## src/rtl/bbox_tracker.sv

```systemverilog
// bbox_tracker: colour-keyed bounding-box finder over one video frame.
// Accumulates min/max X/Y of key-matching pixels during a frame and
// publishes the box two clocks after frame_end for the overlay stage.
module bbox_tracker #(
  parameter int unsigned X_OFS      = 320,
  parameter int unsigned Y_OFS      = 45,
  parameter int unsigned ACT_W      = 640,
  parameter int unsigned ACT_H      = 480,
  parameter logic [4:0]  R_MIN      = 5'd20,
  parameter logic [5:0]  G_MAX      = 6'd24,
  parameter logic [4:0]  B_MAX      = 5'd12,
  parameter int unsigned MIN_PIXELS = 16
) (
  input  logic        clk,
  input  logic        reset,
  input  logic [19:0] dot,
  input  logic [19:0] y_count_in,
  input  logic        pix_valid,
  input  logic [15:0] pix_rgb,
  input  logic        frame_start,
  input  logic        frame_end,
  output logic [10:0] x1,
  output logic [10:0] y1,
  output logic [10:0] x2,
  output logic [10:0] y2,
  output logic        box_valid,
  output logic [19:0] match_count,
  output logic        frame_done
);

  localparam int unsigned CW    = 11;
  localparam int unsigned CNT_W = 20;

  localparam logic [1:0] ST_IDLE  = 2'd0;
  localparam logic [1:0] ST_ACCUM = 2'd1;
  localparam logic [1:0] ST_LATCH = 2'd2;

  logic [1:0]       state_q, state_d;
  logic [CW-1:0]    min_x_q, min_x_d, max_x_q, max_x_d;
  logic [CW-1:0]    min_y_q, min_y_d, max_y_q, max_y_d;
  logic [CNT_W-1:0] cnt_q, cnt_d;
  logic [CW-1:0]    snap_min_x_q, snap_min_x_d, snap_max_x_q, snap_max_x_d;
  logic [CW-1:0]    snap_min_y_q, snap_min_y_d, snap_max_y_q, snap_max_y_d;
  logic [CNT_W-1:0] snap_cnt_q, snap_cnt_d;
  logic             pend_q, pend_d;
  logic             acc_en, acc_clr;

  logic [CW-1:0]    x_c, y_c;
  logic             in_win_c, colour_c, hit_c;
  logic             unused_c;

  // Upper counter bits carry no position information in this frame.
  assign unused_c = ^{dot[19:11], y_count_in[19:11]};

  // Active-window coordinates; underflow wraps high and falls outside.
  assign x_c      = dot[10:0] - CW'(X_OFS);
  assign y_c      = y_count_in[10:0] - CW'(Y_OFS);
  assign in_win_c = (x_c < CW'(ACT_W)) && (y_c < CW'(ACT_H));
  assign colour_c = (pix_rgb[15:11] >= R_MIN) && (pix_rgb[10:5] <= G_MAX)
                    && (pix_rgb[4:0] <= B_MAX);
  assign hit_c    = pix_valid && in_win_c && colour_c;

  // Next-state, accumulator update and frame snapshot.
  always_comb begin
    state_d      = state_q;
    min_x_d      = min_x_q;
    max_x_d      = max_x_q;
    min_y_d      = min_y_q;
    max_y_d      = max_y_q;
    cnt_d        = cnt_q;
    snap_min_x_d = snap_min_x_q;
    snap_max_x_d = snap_max_x_q;
    snap_min_y_d = snap_min_y_q;
    snap_max_y_d = snap_max_y_q;
    snap_cnt_d   = snap_cnt_q;
    pend_d       = 1'b0;
    acc_en       = 1'b0;
    acc_clr      = 1'b0;

    case (state_q)
      ST_IDLE: begin
        if (frame_start) begin
          state_d = ST_ACCUM;
          acc_clr = 1'b1;
        end
      end
      ST_ACCUM: begin
        acc_en = 1'b1;
        if (frame_end) begin
          state_d = ST_LATCH;
        end else if (frame_start) begin
          acc_clr = 1'b1;
        end
      end
      ST_LATCH: begin
        state_d      = ST_ACCUM;
        acc_clr      = 1'b1;
        pend_d       = 1'b1;
        snap_min_x_d = min_x_q;
        snap_max_x_d = max_x_q;
        snap_min_y_d = min_y_q;
        snap_max_y_d = max_y_q;
        snap_cnt_d   = cnt_q;
      end
      default: begin
        state_d = ST_IDLE;
        acc_clr = 1'b1;
      end
    endcase

    if (acc_clr) begin
      min_x_d = {CW{1'b1}};
      max_x_d = '0;
      min_y_d = {CW{1'b1}};
      max_y_d = '0;
      cnt_d   = '0;
    end

    // A hit on a restart cycle lands in the freshly cleared frame.
    if (acc_en && hit_c) begin
      if (x_c < min_x_d) min_x_d = x_c;
      if (x_c > max_x_d) max_x_d = x_c;
      if (y_c < min_y_d) min_y_d = y_c;
      if (y_c > max_y_d) max_y_d = y_c;
      if (cnt_d != {CNT_W{1'b1}}) cnt_d = cnt_d + CNT_W'(1);
    end
  end

  // State, accumulator and snapshot registers.
  always_ff @(posedge clk) begin
    if (reset) begin
      state_q      <= ST_IDLE;
      min_x_q      <= {CW{1'b1}};
      max_x_q      <= '0;
      min_y_q      <= {CW{1'b1}};
      max_y_q      <= '0;
      cnt_q        <= '0;
      snap_min_x_q <= '0;
      snap_max_x_q <= '0;
      snap_min_y_q <= '0;
      snap_max_y_q <= '0;
      snap_cnt_q   <= '0;
      pend_q       <= 1'b0;
    end else begin
      state_q      <= state_d;
      min_x_q      <= min_x_d;
      max_x_q      <= max_x_d;
      min_y_q      <= min_y_d;
      max_y_q      <= max_y_d;
      cnt_q        <= cnt_d;
      snap_min_x_q <= snap_min_x_d;
      snap_max_x_q <= snap_max_x_d;
      snap_min_y_q <= snap_min_y_d;
      snap_max_y_q <= snap_max_y_d;
      snap_cnt_q   <= snap_cnt_d;
      pend_q       <= pend_d;
    end
  end

  // Published outputs; box coordinates only move on a valid frame.
  always_ff @(posedge clk) begin
    if (reset) begin
      x1          <= '0;
      y1          <= '0;
      x2          <= '0;
      y2          <= '0;
      box_valid   <= 1'b0;
      match_count <= '0;
      frame_done  <= 1'b0;
    end else begin
      frame_done <= pend_q;
      if (pend_q) begin
        match_count <= snap_cnt_q;
        if (snap_cnt_q >= CNT_W'(MIN_PIXELS)) begin
          box_valid <= 1'b1;
          x1        <= snap_min_x_q;
          y1        <= snap_min_y_q;
          x2        <= snap_max_x_q;
          y2        <= snap_max_y_q;
        end else begin
          box_valid <= 1'b0;
        end
      end
    end
  end

endmodule

```

## config.mk

```make
export PLATFORM = asap7
export DESIGN_NAME = bbox_tracker
export DESIGN_NICKNAME = d
export VERILOG_FILES = /design/src/rtl/bbox_tracker.sv
export SDC_FILE = /design/constraint.sdc
export NUM_CORES = 1
export LEC_CHECK = 0
export BUFFER_PORTS_ARGS = -buffer_cell BUFx2_ASAP7_75t_R
export CORE_MARGIN = 1
export CORE_UTILIZATION = 35
export CORNER = BC
export DETAILED_ROUTE_END_ITERATION = 12
export SYNTH_ARGS = -nofsm -noshare
export SYNTH_HDL_FRONTEND = slang
export SYNTH_SLANG_ARGS = --single-unit
```

## constraint.sdc

```tcl
# times in ps, capacitances in fF
create_clock -name clk -period 338 [get_ports clk]
set_input_delay 50.7 -clock clk [delete_from_list [all_inputs] [get_ports clk]]
set_output_delay 50.7 -clock clk [all_outputs]
set_load 2 [all_outputs]
```

==> results of run 1 <==
kinds of logic (layout without fill, tap and decap cells):
group,count (synthesis),count (layout),share of synthesized area (%)
AOI/OAI and AO/OA,294,294,23.20
adders and majority gates,3,3,0.2705
and+or+nand+nor,375,375,23.86
buffers and inverters,278,360,10.29
xor gates and xnor gates,26,26,2.905
DFF,197,197,39.47
layer usage:
| layer | share of wire (%) | track usage (%) | routed length [microns] |
|---|---|---|---|
| M7 | 0 | 0 | 0 |
| M6 | 0 | 0 | 0 |
| M5 | 2.5 | 2.008 | 78 |
| M4 | 8.9 | 2.396 | 282 |
| M3 | 43 | 13.00 | 1360 |
| M2 | 46 | 19.58 | 1445 |
worst min-delay path by stage:
stage          startpoint    endpoint  slack (ps)  cells past startpoint
4_1_cts         frame_end  state_q[1]           7                      3
2_1_floorplan   cnt_q[19]   cnt_q[19]          37                      1
3_5_place_dp    cnt_q[19]   cnt_q[19]          41                      1
5_1_grt         frame_end  state_q[1]           5                      3
3_3_place_gp    cnt_q[19]   cnt_q[19]          41                      1
6_report        frame_end  state_q[1]          10                      3
worst reg2reg max path, stage delays in order, from the launching register on:
cell and delay, ps:
DFFHQNx1 53, INVx1 18, BUFx6f 28, OR3x1 42
XOR2x2 28, AND5x1 32, AO221x1 20, AO21x1 37
AND4x1 30, AO21x1 12
power breakdown:
part,internal [mW],switching [mW]
Sequential,0.905,0.0106
Combinational,0.0922,0.119
Clock,0.351,0.381
timing repair:
item | CTS | global route
hold endpoints to repair | 1 | 0
hold buffers | 1 | 0
gates resized for setup | 0 | 0
cells in the final DEF (no fill, tap or decap), drive strengths merged, types with 3 or more instances in the layout:
master / count
AO21: 64
DFFHQN: 197
AO221: 8
OA211: 141
OAI21: 9
OR5: 7
OR4: 33
AND5: 7
INV: 198
OR3: 79
AO32: 11
XNOR2: 23
NAND2: 110
AO22: 3
BUF: 155
AND4: 29
NOR2: 17
OR2: 17
AO31: 3
OA21: 22
MAJ: 3
OA22: 8
AOI21: 14
AND3: 22
XOR2: 3
CKINVDC: 7
AND2: 52
AO222: 3
area by class of cell:
type                       count  area, sq um
sequential                   197        57.45
clock inverter                12        2.916
multi-input combinational    698        73.13
clock buffer                  20        3.835
timing repair buffer         135        10.66
inverter                     193        8.456
fill                        2001        251.4
tap                          150        4.374
metrics by stage:
step                      cell area [sq um]  setup slack (ps)  hold slack, ps  cells  util (%)
final                                 160.8             28.25           9.753   1405     39.01
after global routing                  160.8             16.94           5.258   1405     39.01
after CTS                             160.8             31.51           7.135   1405     39.01
after detailed placement              154.0             7.918           40.70   1372     37.35
after global placement                154.0             9.447           40.52   1372     37.35
after floorplan                       145.5             37.93           37.15   1173         -
==> metrics.cfg, run 1 <==
[worst_setup_path]
critPathLaunchType = flip-flop
crit_fanout = 40
slowest_stage = DFFHQNx1
worstPathArrival_ps = 366
reg2reg_slack_ps = 28
crit_family = simple AND/OR/NAND/NOR gates
r2r-start = state_q[1]
crit_cells = 9
crit_start = state_q[1]
rr_endpoint = max_y_q[3]
path_class = reg -> reg
required_ps = 394
endpoint = max_y_q[3]
cp_common_cell = AO21x1
cp_num_buf_inv = 2
worstRegToRegCells = 9
cp_cell_sequence = INVx1 -> BUFx6f -> OR3x1 -> XOR2x2 -> AND5x1 -> AO221x1 -> AO21x1 -> AND4x1 -> AO21x1
slowest_delay_ps = 53
worstSetupEndpointType = flip-flop

[floorplan]
die_x_microns = 22.39
ioPinCount = 127
die_area_sq_um = 501.4
core_region_area_sq_um = 412.3
std_cell_rows = 75
die_y_microns = 22.39
initial_core_util_pct = 35.30

[global_route]
gr-total-overflow = 0
grt_max_degree = 114
first_global_vias = 9148
grt_pass1_wl_mm = 4.864
track_usage_pct = 7.502

[clock_tree]
clock-sinks = 197
clk_latency_ps = 68
htree_levels = 4
ctsRootBufferMaster = BUFx4
cts.clk_slew.worst_paths_ps = 16
cts_max_path_buffers = 2
cts_setup_buffers = 0
cts_tree = built
cts_buffers = 17

[power]
peakVddDrop_mv = 4.625
p_per_area_nw_per_um2 = 11560
leakage_nw = 107.7
total_power_mw = 1.859

[logic_synthesis]
syn_nets = 1234
yosysUniqueCellTypes = 41
synth_top_flop_cell = DFFHQNx1
syn_inst = 1173
async_flop_share_pct = 0
ys_warn_count = 1
synth_seq_cells = 197
synth_top_cells_by_area = DFFHQNx1 39%, OA211x2 11%, NAND2x1 6.6%, INVx1 5.8%, OR3x1 4.7%
ys_top_cells_by_count = 197 x DFFHQNx1, 193 x INVx1, 141 x OA211x2
yosysSeqAreaShare_pct = 39.47
synth_top_area_share_pct = 39.47
synth_area_sq_um = 145.5
synth_area_per_cell_sq_um = 0.1241
yosysTopAreaCell = DFFHQNx1
synth_most_common_cell = DFFHQNx1

[layout]
largestRegisters = cnt_q x20, match_count x20, snap_cnt_q x20
syn_to_final_growth_pct = 10.50
nNetsFinal = 1303
drive_above_1_share_pct = 35.62
n_antenna_cell = 0

[timing]
hold_viol = 0
period_share_pct = 91.64
relSlewSlack_pct = 38.51
final_max_slew_viol_count = 0
fin_tns_setup_ps = 0
rsz0062_at_grt = no
min_period_ps = 309.8
fmax_ghz = 3.228
tightest_slew_ps = 196.8
finalSetupViolations = 0
skew_ps = 7.490

[drt]
route.detailed.drc = 0
drtAntennaViolNets = 0
vias = 10380
drt_iter0_markers = 334
firstDrtPassIters = 4
via_per_inst = 7.386
wl_per_cell_microns = 2.254
wl_mm = 3.167

[placement]
numPortBuffers = 106
place.gp.congestion = 0.5882
hpwlAfterDp_mm = 2.278

[status]
status = finished, final reports clean

[run]
maxCapViolations = 0

[worst_hold_path]
worst_hold_path_type = in -> reg

Note: power is estimated with default switching activity, not from simulation.
==> run 2, diff against run 1 <==
CORE_UTILIZATION = 59   (was 35)
PLACE_DENSITY = 0.82   (was default)
==> run 2 against run 1 <==
Compared with the run above: via count rose by 1.2%; global-route usage grew 3.0 points; cell count is 2.6% lower; sequential share of layout area up 0.51 points; non-clock buffer count is 1 lower; die area shrank 37%; register-to-register slack lost 4 ps; first-iteration DRC count decreased by 0.30%; the run now ends with max-slew violations unresolved; final area down 1.4%; critical endpoint is now cnt_q[10]; total power down 0.32%.
==> metrics.cfg, run 2 (same netlist as run 1, synthesis figures left out) <==
[status]
status = finished, violations left
violations = max-slew violations

[drt]
via_per_inst = 7.678
drt_iter0_markers = 333
vias = 10500
wl_per_cell_microns = 2.027
wl_mm = 2.773
firstDrtPassIters = 4
drtAntennaViolNets = 0
route.detailed.drc = 0

[layout]
syn_to_final_growth_pct = 8.946
n_antenna_cell = 0
instances_no_fill = 1368
nNetsFinal = 1302
drive_above_1_share_pct = 35.57
largestRegisters = cnt_q x20, match_count x20, snap_cnt_q x20
final_common_cell = DFFHQNx1
final_cell_mix = 197 x DFFHQNx1, 192 x INVx1, 141 x OA211x2, 109 x NAND2x1, 109 x BUFx2

[placement]
preCtsSetupSlack_ps = 8.499
hpwlAfterDp_mm = 2.001
numPortBuffers = 106
place.gp.congestion = 0.5723
dp.cells = 1335

[clock_tree]
clk_latency_ps = 65
cts_buffers = 17
clock-sinks = 197
htree_levels = 4
cts_max_path_buffers = 2
cts_tree = built
ctsRootBufferMaster = BUFx4
cts_setup_buffers = 0
cts.clk_slew.worst_paths_ps = 14
ctsResizeCount = 0

[floorplan]
ioPinCount = 127
die_area_sq_um = 313.5
die_y_microns = 17.71
core_region_area_sq_um = 241.0
die_x_microns = 17.71
initial_core_util_pct = 60.39
std_cell_rows = 57

[run]
maxCapViolations = 0

[timing]
fin_tns_setup_ps = 0
rsz0062_at_grt = no
min_period_ps = 313.3
finalSetupViolations = 0
fmax_ghz = 3.192
hold_viol = 0
final_max_slew_viol_count = 54
finalWorstSetupSlack_ps = 24.70
relSlewSlack_pct = -13.87
tightest_slew_ps = 364.4
whs_ps = 13.23
period_share_pct = 92.69
skew_ps = 5.352

[worst_hold_path]
worst_hold_path_type = in -> reg

[worst_setup_path]
required_ps = 388
cp_common_cell = OR5x1
critPathLaunchType = flip-flop
crit_fanout = 16
slowest_delay_ps = 55
slowest_stage = DFFHQNx1
path_class = reg -> reg
worstPathArrival_ps = 363
reg2reg_slack_ps = 25
cp_cell_sequence = BUFx3 -> OR5x1 -> OR4x1 -> AO21x2 -> OR3x1 -> OR2x2 -> OR5x1 -> XNOR2x1 -> AOI21x1
worstSetupEndpointType = flip-flop

[global_route]
grt.busiest_layer = M2
grt_util_m3_pct = 18.47
gr-total-overflow = 0
m4_usage_pct = 3.162
track_usage_pct = 10.52
m2_usage_pct = 28.01
grt_max_degree = 164
first_global_vias = 9101
grt_pass1_wl_mm = 4.443

[power]
peakVddDrop_mv = 5.177
p_per_area_nw_per_um2 = 11690
leakage_nw = 107.3

## run 2: changes by cell type in the layout (fill, tap and decap cells not counted), sizes merged
cell / previous run / this run
CKINVDC: 7 / 2
INV: 198 / 200
BUF: 155 / 157
## run 2: final timing paths
check | endpoint | cells after the start | startpoint
max | cnt_q[10] | 9 | state_q[0]
min | state_q[1] | 3 | frame_end
max reg2reg | cnt_q[10] | 9 | state_q[0]
min reg2reg | cnt_q[19] | 1 | cnt_q[19]
## run 2: layout make-up
cell class / instances / area [sq um]
Clock inverter: 9 / 1.385
Fill cell: 1266 / 82.45
Multi-Input combinational cell: 698 / 73.13
Inverter: 193 / 8.456
Sequential cell: 197 / 57.45
Tap cell: 114 / 3.324
Timing Repair Buffer: 134 / 10.40
Clock buffer: 23 / 4.418
## run 2: critical path: cells and delay by family, from the launching register on
family          cells  cell delay, ps
compound gates      2              39
simple gates        5             148
xor+xnor            1              18
buf+inv             1              32
flops               1              55
## run 2: routing by layer
| metal | vias to the layer above | part of all wire (%) | wire (microns) |
|---|---|---|---|
| M2 | 5571 | 41 | 1143 |
| M3 | 710 | 44 | 1209 |
| M4 | 59 | 13 | 363 |
| M6 | 0 | 0 | 0 |
| M5 | 0 | 2.0 | 56 |
| M7 | - | 0 | 0 |
| M1 | 4164 | - | - |
## run 2: what timing repair did
| action | in CTS | in global routing |
|---|---|---|
| hold buffers | 1 | 0 |
| hold endpoints to repair | 1 | 0 |
| endpoints found under the setup margin | 0 | 0 |
## run 2: where the power goes
part           leakage, nW  total (mW)  internal (mW)  switching [mW]
clock network         4.94       0.726          0.382           0.344
logic                 70.8       0.210         0.0920           0.118
registers             31.5       0.917          0.906          0.0108
## run 2: through the flow
step / power, mW / cell area [sq um] / util [%]
2_1_floorplan: 1.117 / 145.5 / -
3_3_place_gp: 1.153 / 152.7 / 63.35
3_5_place_dp: 1.155 / 152.7 / 63.35
4_1_cts: 1.856 / 158.6 / 65.79
5_1_grt: 1.889 / 158.6 / 65.79
6_report: 1.853 / 158.6 / 65.79
==> run 3, diff against run 2 <==
ABC_AREA = 1   (was default)
CORE_UTILIZATION = 60   (was 59)
PLACE_DENSITY = 0.91   (was 0.82)
==> run 3 against run 2 <==
Compared with the run above: the run now ends clean; die area increased by 13%; utilization increased by 0.41 points; worst setup slack improved by 2.2 ps; synthesized area increased by 17%; clock skew decreased by 0.42 ps; largest power group unchanged; clock-buffer cell count increased by 3; global-route usage decreased by 0.18 points; register-to-register slack improved by 2 ps; critical endpoint is now max_x_q[6]; critical path type unchanged; hold slack got worse by 4.4 ps.
==> metrics.cfg, run 3 <==
[drt]
wl_mm = 2.976
route.detailed.drc = 0
dr_wl_m3_mm = 1.544
drt_iter0_markers = 283
firstDrtPassIters = 4
vias = 11520
wl_m4_microns = 243
drtAntennaViolNets = 0
wl_m2_mm = 1.138
via_per_inst = 6.882
wl_per_cell_microns = 1.778

[layout]
final_cell_mix = 301 x INVx1, 248 x NAND2x1, 197 x DFFHQNx1, 135 x NOR2x1, 129 x OA211x2
n_antenna_cell = 0
drive_above_1_share_pct = 25.23
finish.utilization_pct = 66.20
nNetsFinal = 1598
multi_input_area_sq_um = 93.76
final_common_cell = INVx1
syn_to_final_growth_pct = 9.281
largestRegisters = cnt_q x20, match_count x20, snap_cnt_q x20
n_fill_cell = 1308
regArea_sq_um = 57.45

[worst_setup_path]
required_ps = 387
rr_endpoint = max_x_q[6]
crit_start = state_q[0]
reg2reg_slack_ps = 27
cp_num_buf_inv = 3
slowest_delay_ps = 41
worstSetupEndpointType = flip-flop
worstRegToRegCells = 13
worstPathArrival_ps = 360
critPathLaunchType = flip-flop
slowest_stage = DFFHQNx1
cp_cell_sequence = OAI21x1 -> NAND2x2 -> BUFx6f -> NOR2x1 -> INVx1 -> AND2x2 -> OAI21x1 -> NOR2x1 -> NAND3x1 -> NAND2x1 -> INVx1 -> OAI21x1 -> AOI21x1
crit_cells = 13
path_class = reg -> reg
crit_fanout = 17
crit_family = simple AND/OR/NAND/NOR gates
cp_common_cell = OAI21x1
r2r-start = state_q[0]
endpoint = max_x_q[6]

[timing]
fin_tns_setup_ps = 0
min_period_ps = 311.1
tightest_slew_ps = 150.0
rsz0062_at_grt = no
finalWorstSetupSlack_ps = 26.91
period_share_pct = 92.04
skew_ps = 4.932
fmax_ghz = 3.215
final_max_slew_viol_count = 0
finalSetupViolations = 0
hold_viol = 0
relSlewSlack_pct = 53.12

[clock_tree]
ctsRootBufferMaster = BUFx4
cts_max_path_buffers = 2
cts_tree = built
clock-sinks = 197
cts.clk_slew.worst_paths_ps = 16
cts_setup_buffers = 0
htree_levels = 4
hold_buffers = 1
cts_buffers = 17
clk_latency_ps = 65
ctsResizeCount = 0

[logic_synthesis]
yosysTopAreaCell = DFFHQNx1
yosysSeqAreaShare_pct = 33.73
synth_xor_area_share_pct = 2.740
syn_nets = 1508
yosysUniqueCellTypes = 36
synth_top_cells_by_area = DFFHQNx1 34%, NAND2x1 13%, OA211x2 8.8%, INVx1 7.8%, NOR2x1 6.9%
synth_comb_area_leader = simple AND/OR/NAND/NOR gates
synthSimpleGateAreaFrac_pct = 30.86
synth_area_per_cell_sq_um = 0.1177
synth_top_area_share_pct = 33.73
ys_warn_count = 1
synth_area_sq_um = 170.3
synth-compound-area-share_pct = 21.23
yosys.area_share.adder_pct = 0.1541
synth_seq_cells = 197
synth_most_common_cell = INVx1
async_flop_share_pct = 0
syn_inst = 1447
ys_top_cells_by_count = 302 x INVx1, 250 x NAND2x1, 197 x DFFHQNx1
synth_top_flop_cell = DFFHQNx1

[floorplan]
std_cell_rows = 62
die_area_sq_um = 355.2
ioPinCount = 127
core_region_area_sq_um = 281.1
die_y_microns = 18.85
die_x_microns = 18.85
initial_core_util_pct = 60.57

[global_route]
gr-total-overflow = 0
grt_pass1_wl_mm = 5.008
grt_max_degree = 49
track_usage_pct = 10.34
first_global_vias = 10950

[power]
p_per_area_nw_per_um2 = 10820
peakVddDrop_mv = 6.249
leakage_nw = 120.2

[worst_hold_path]
worst_hold_path_type = in -> reg

[status]
status = finished, final reports clean

[placement]
preCtsSetupSlack_ps = 2.081
hpwlAfterDp_mm = 2.273
place.gp.congestion = 0.5753
numPortBuffers = 106

[run]
maxCapViolations = 0

run 3: area by class of cell:
class	instances	area share, %
clock buffer	26	3.142
clock inverter	6	0.2742
inverter	308	7.302
multi-input combinational	871	50.38
sequential	197	30.87
tap	124	1.943
timing repair buffer	142	6.087
run 3: report_power, final:
| group | total (mW) | leakage (nW) | internal, mW | switching, mW |
|---|---|---|---|---|
| Combinational | 0.264 | 82.7 | 0.102 | 0.162 |
| Sequential | 0.916 | 31.5 | 0.903 | 0.0126 |
| Clock | 0.834 | 6.04 | 0.501 | 0.333 |
| Total | 2.01 | 120 | 1.51 | 0.507 |
run 3: kinds of logic (layout without fill, tap and decap cells):
logic type	Yosys count	after routing
compound gates	313	313
xor+xnor	29	29
fa+ha+maj	2	2
buf+inv	379	482
flops	197	197
simple gates	527	527
run 3: worst min path at each step:
stage               startpoint         end  depth (start not counted)
floorplan            cnt_q[17]   cnt_q[17]                          2
global placement     box_valid   box_valid                          3
detailed placement   box_valid   box_valid                          3
CTS                     dot[1]  min_x_q[1]                          3
global route            dot[0]  min_x_q[0]                          3
finish                  dot[1]  min_x_q[1]                          3
run 3: metrics by stage:
stage | cell area, sq um | hold slack [ps] | std cells | power, mW
detailed placement | 179.7 | 46.16 | 1641 | 1.209
global route | 186.1 | 7.158 | 1674 | 2.054
CTS | 186.1 | 8.044 | 1674 | 2.019
global placement | 179.7 | 45.63 | 1641 | 1.205
finish | 186.1 | 8.820 | 1674 | 2.014
floorplan | 170.3 | 46.57 | 1447 | 1.163
run 3: worst register-to-register path, stage by stage, from the launching register on:
cell	delay [ps]
DFFHQNx1	41
OAI21x1	21
NAND2x2	18
BUFx6f	24
NOR2x1	34
INVx1	13
AND2x2	17
OAI21x1	15
NOR2x1	18
NAND3x1	18
NAND2x1	10
INVx1	40
OAI21x1	16
AOI21x1	10
run 3: layer usage:
layer / GRT usage (%) / part of all wire [%]
M4: 2.180 / 8.2
M2: 23.77 / 38
M7: 0 / 0
M3: 22.05 / 52
M5: 1.869 / 1.7
M6: 0 / 0
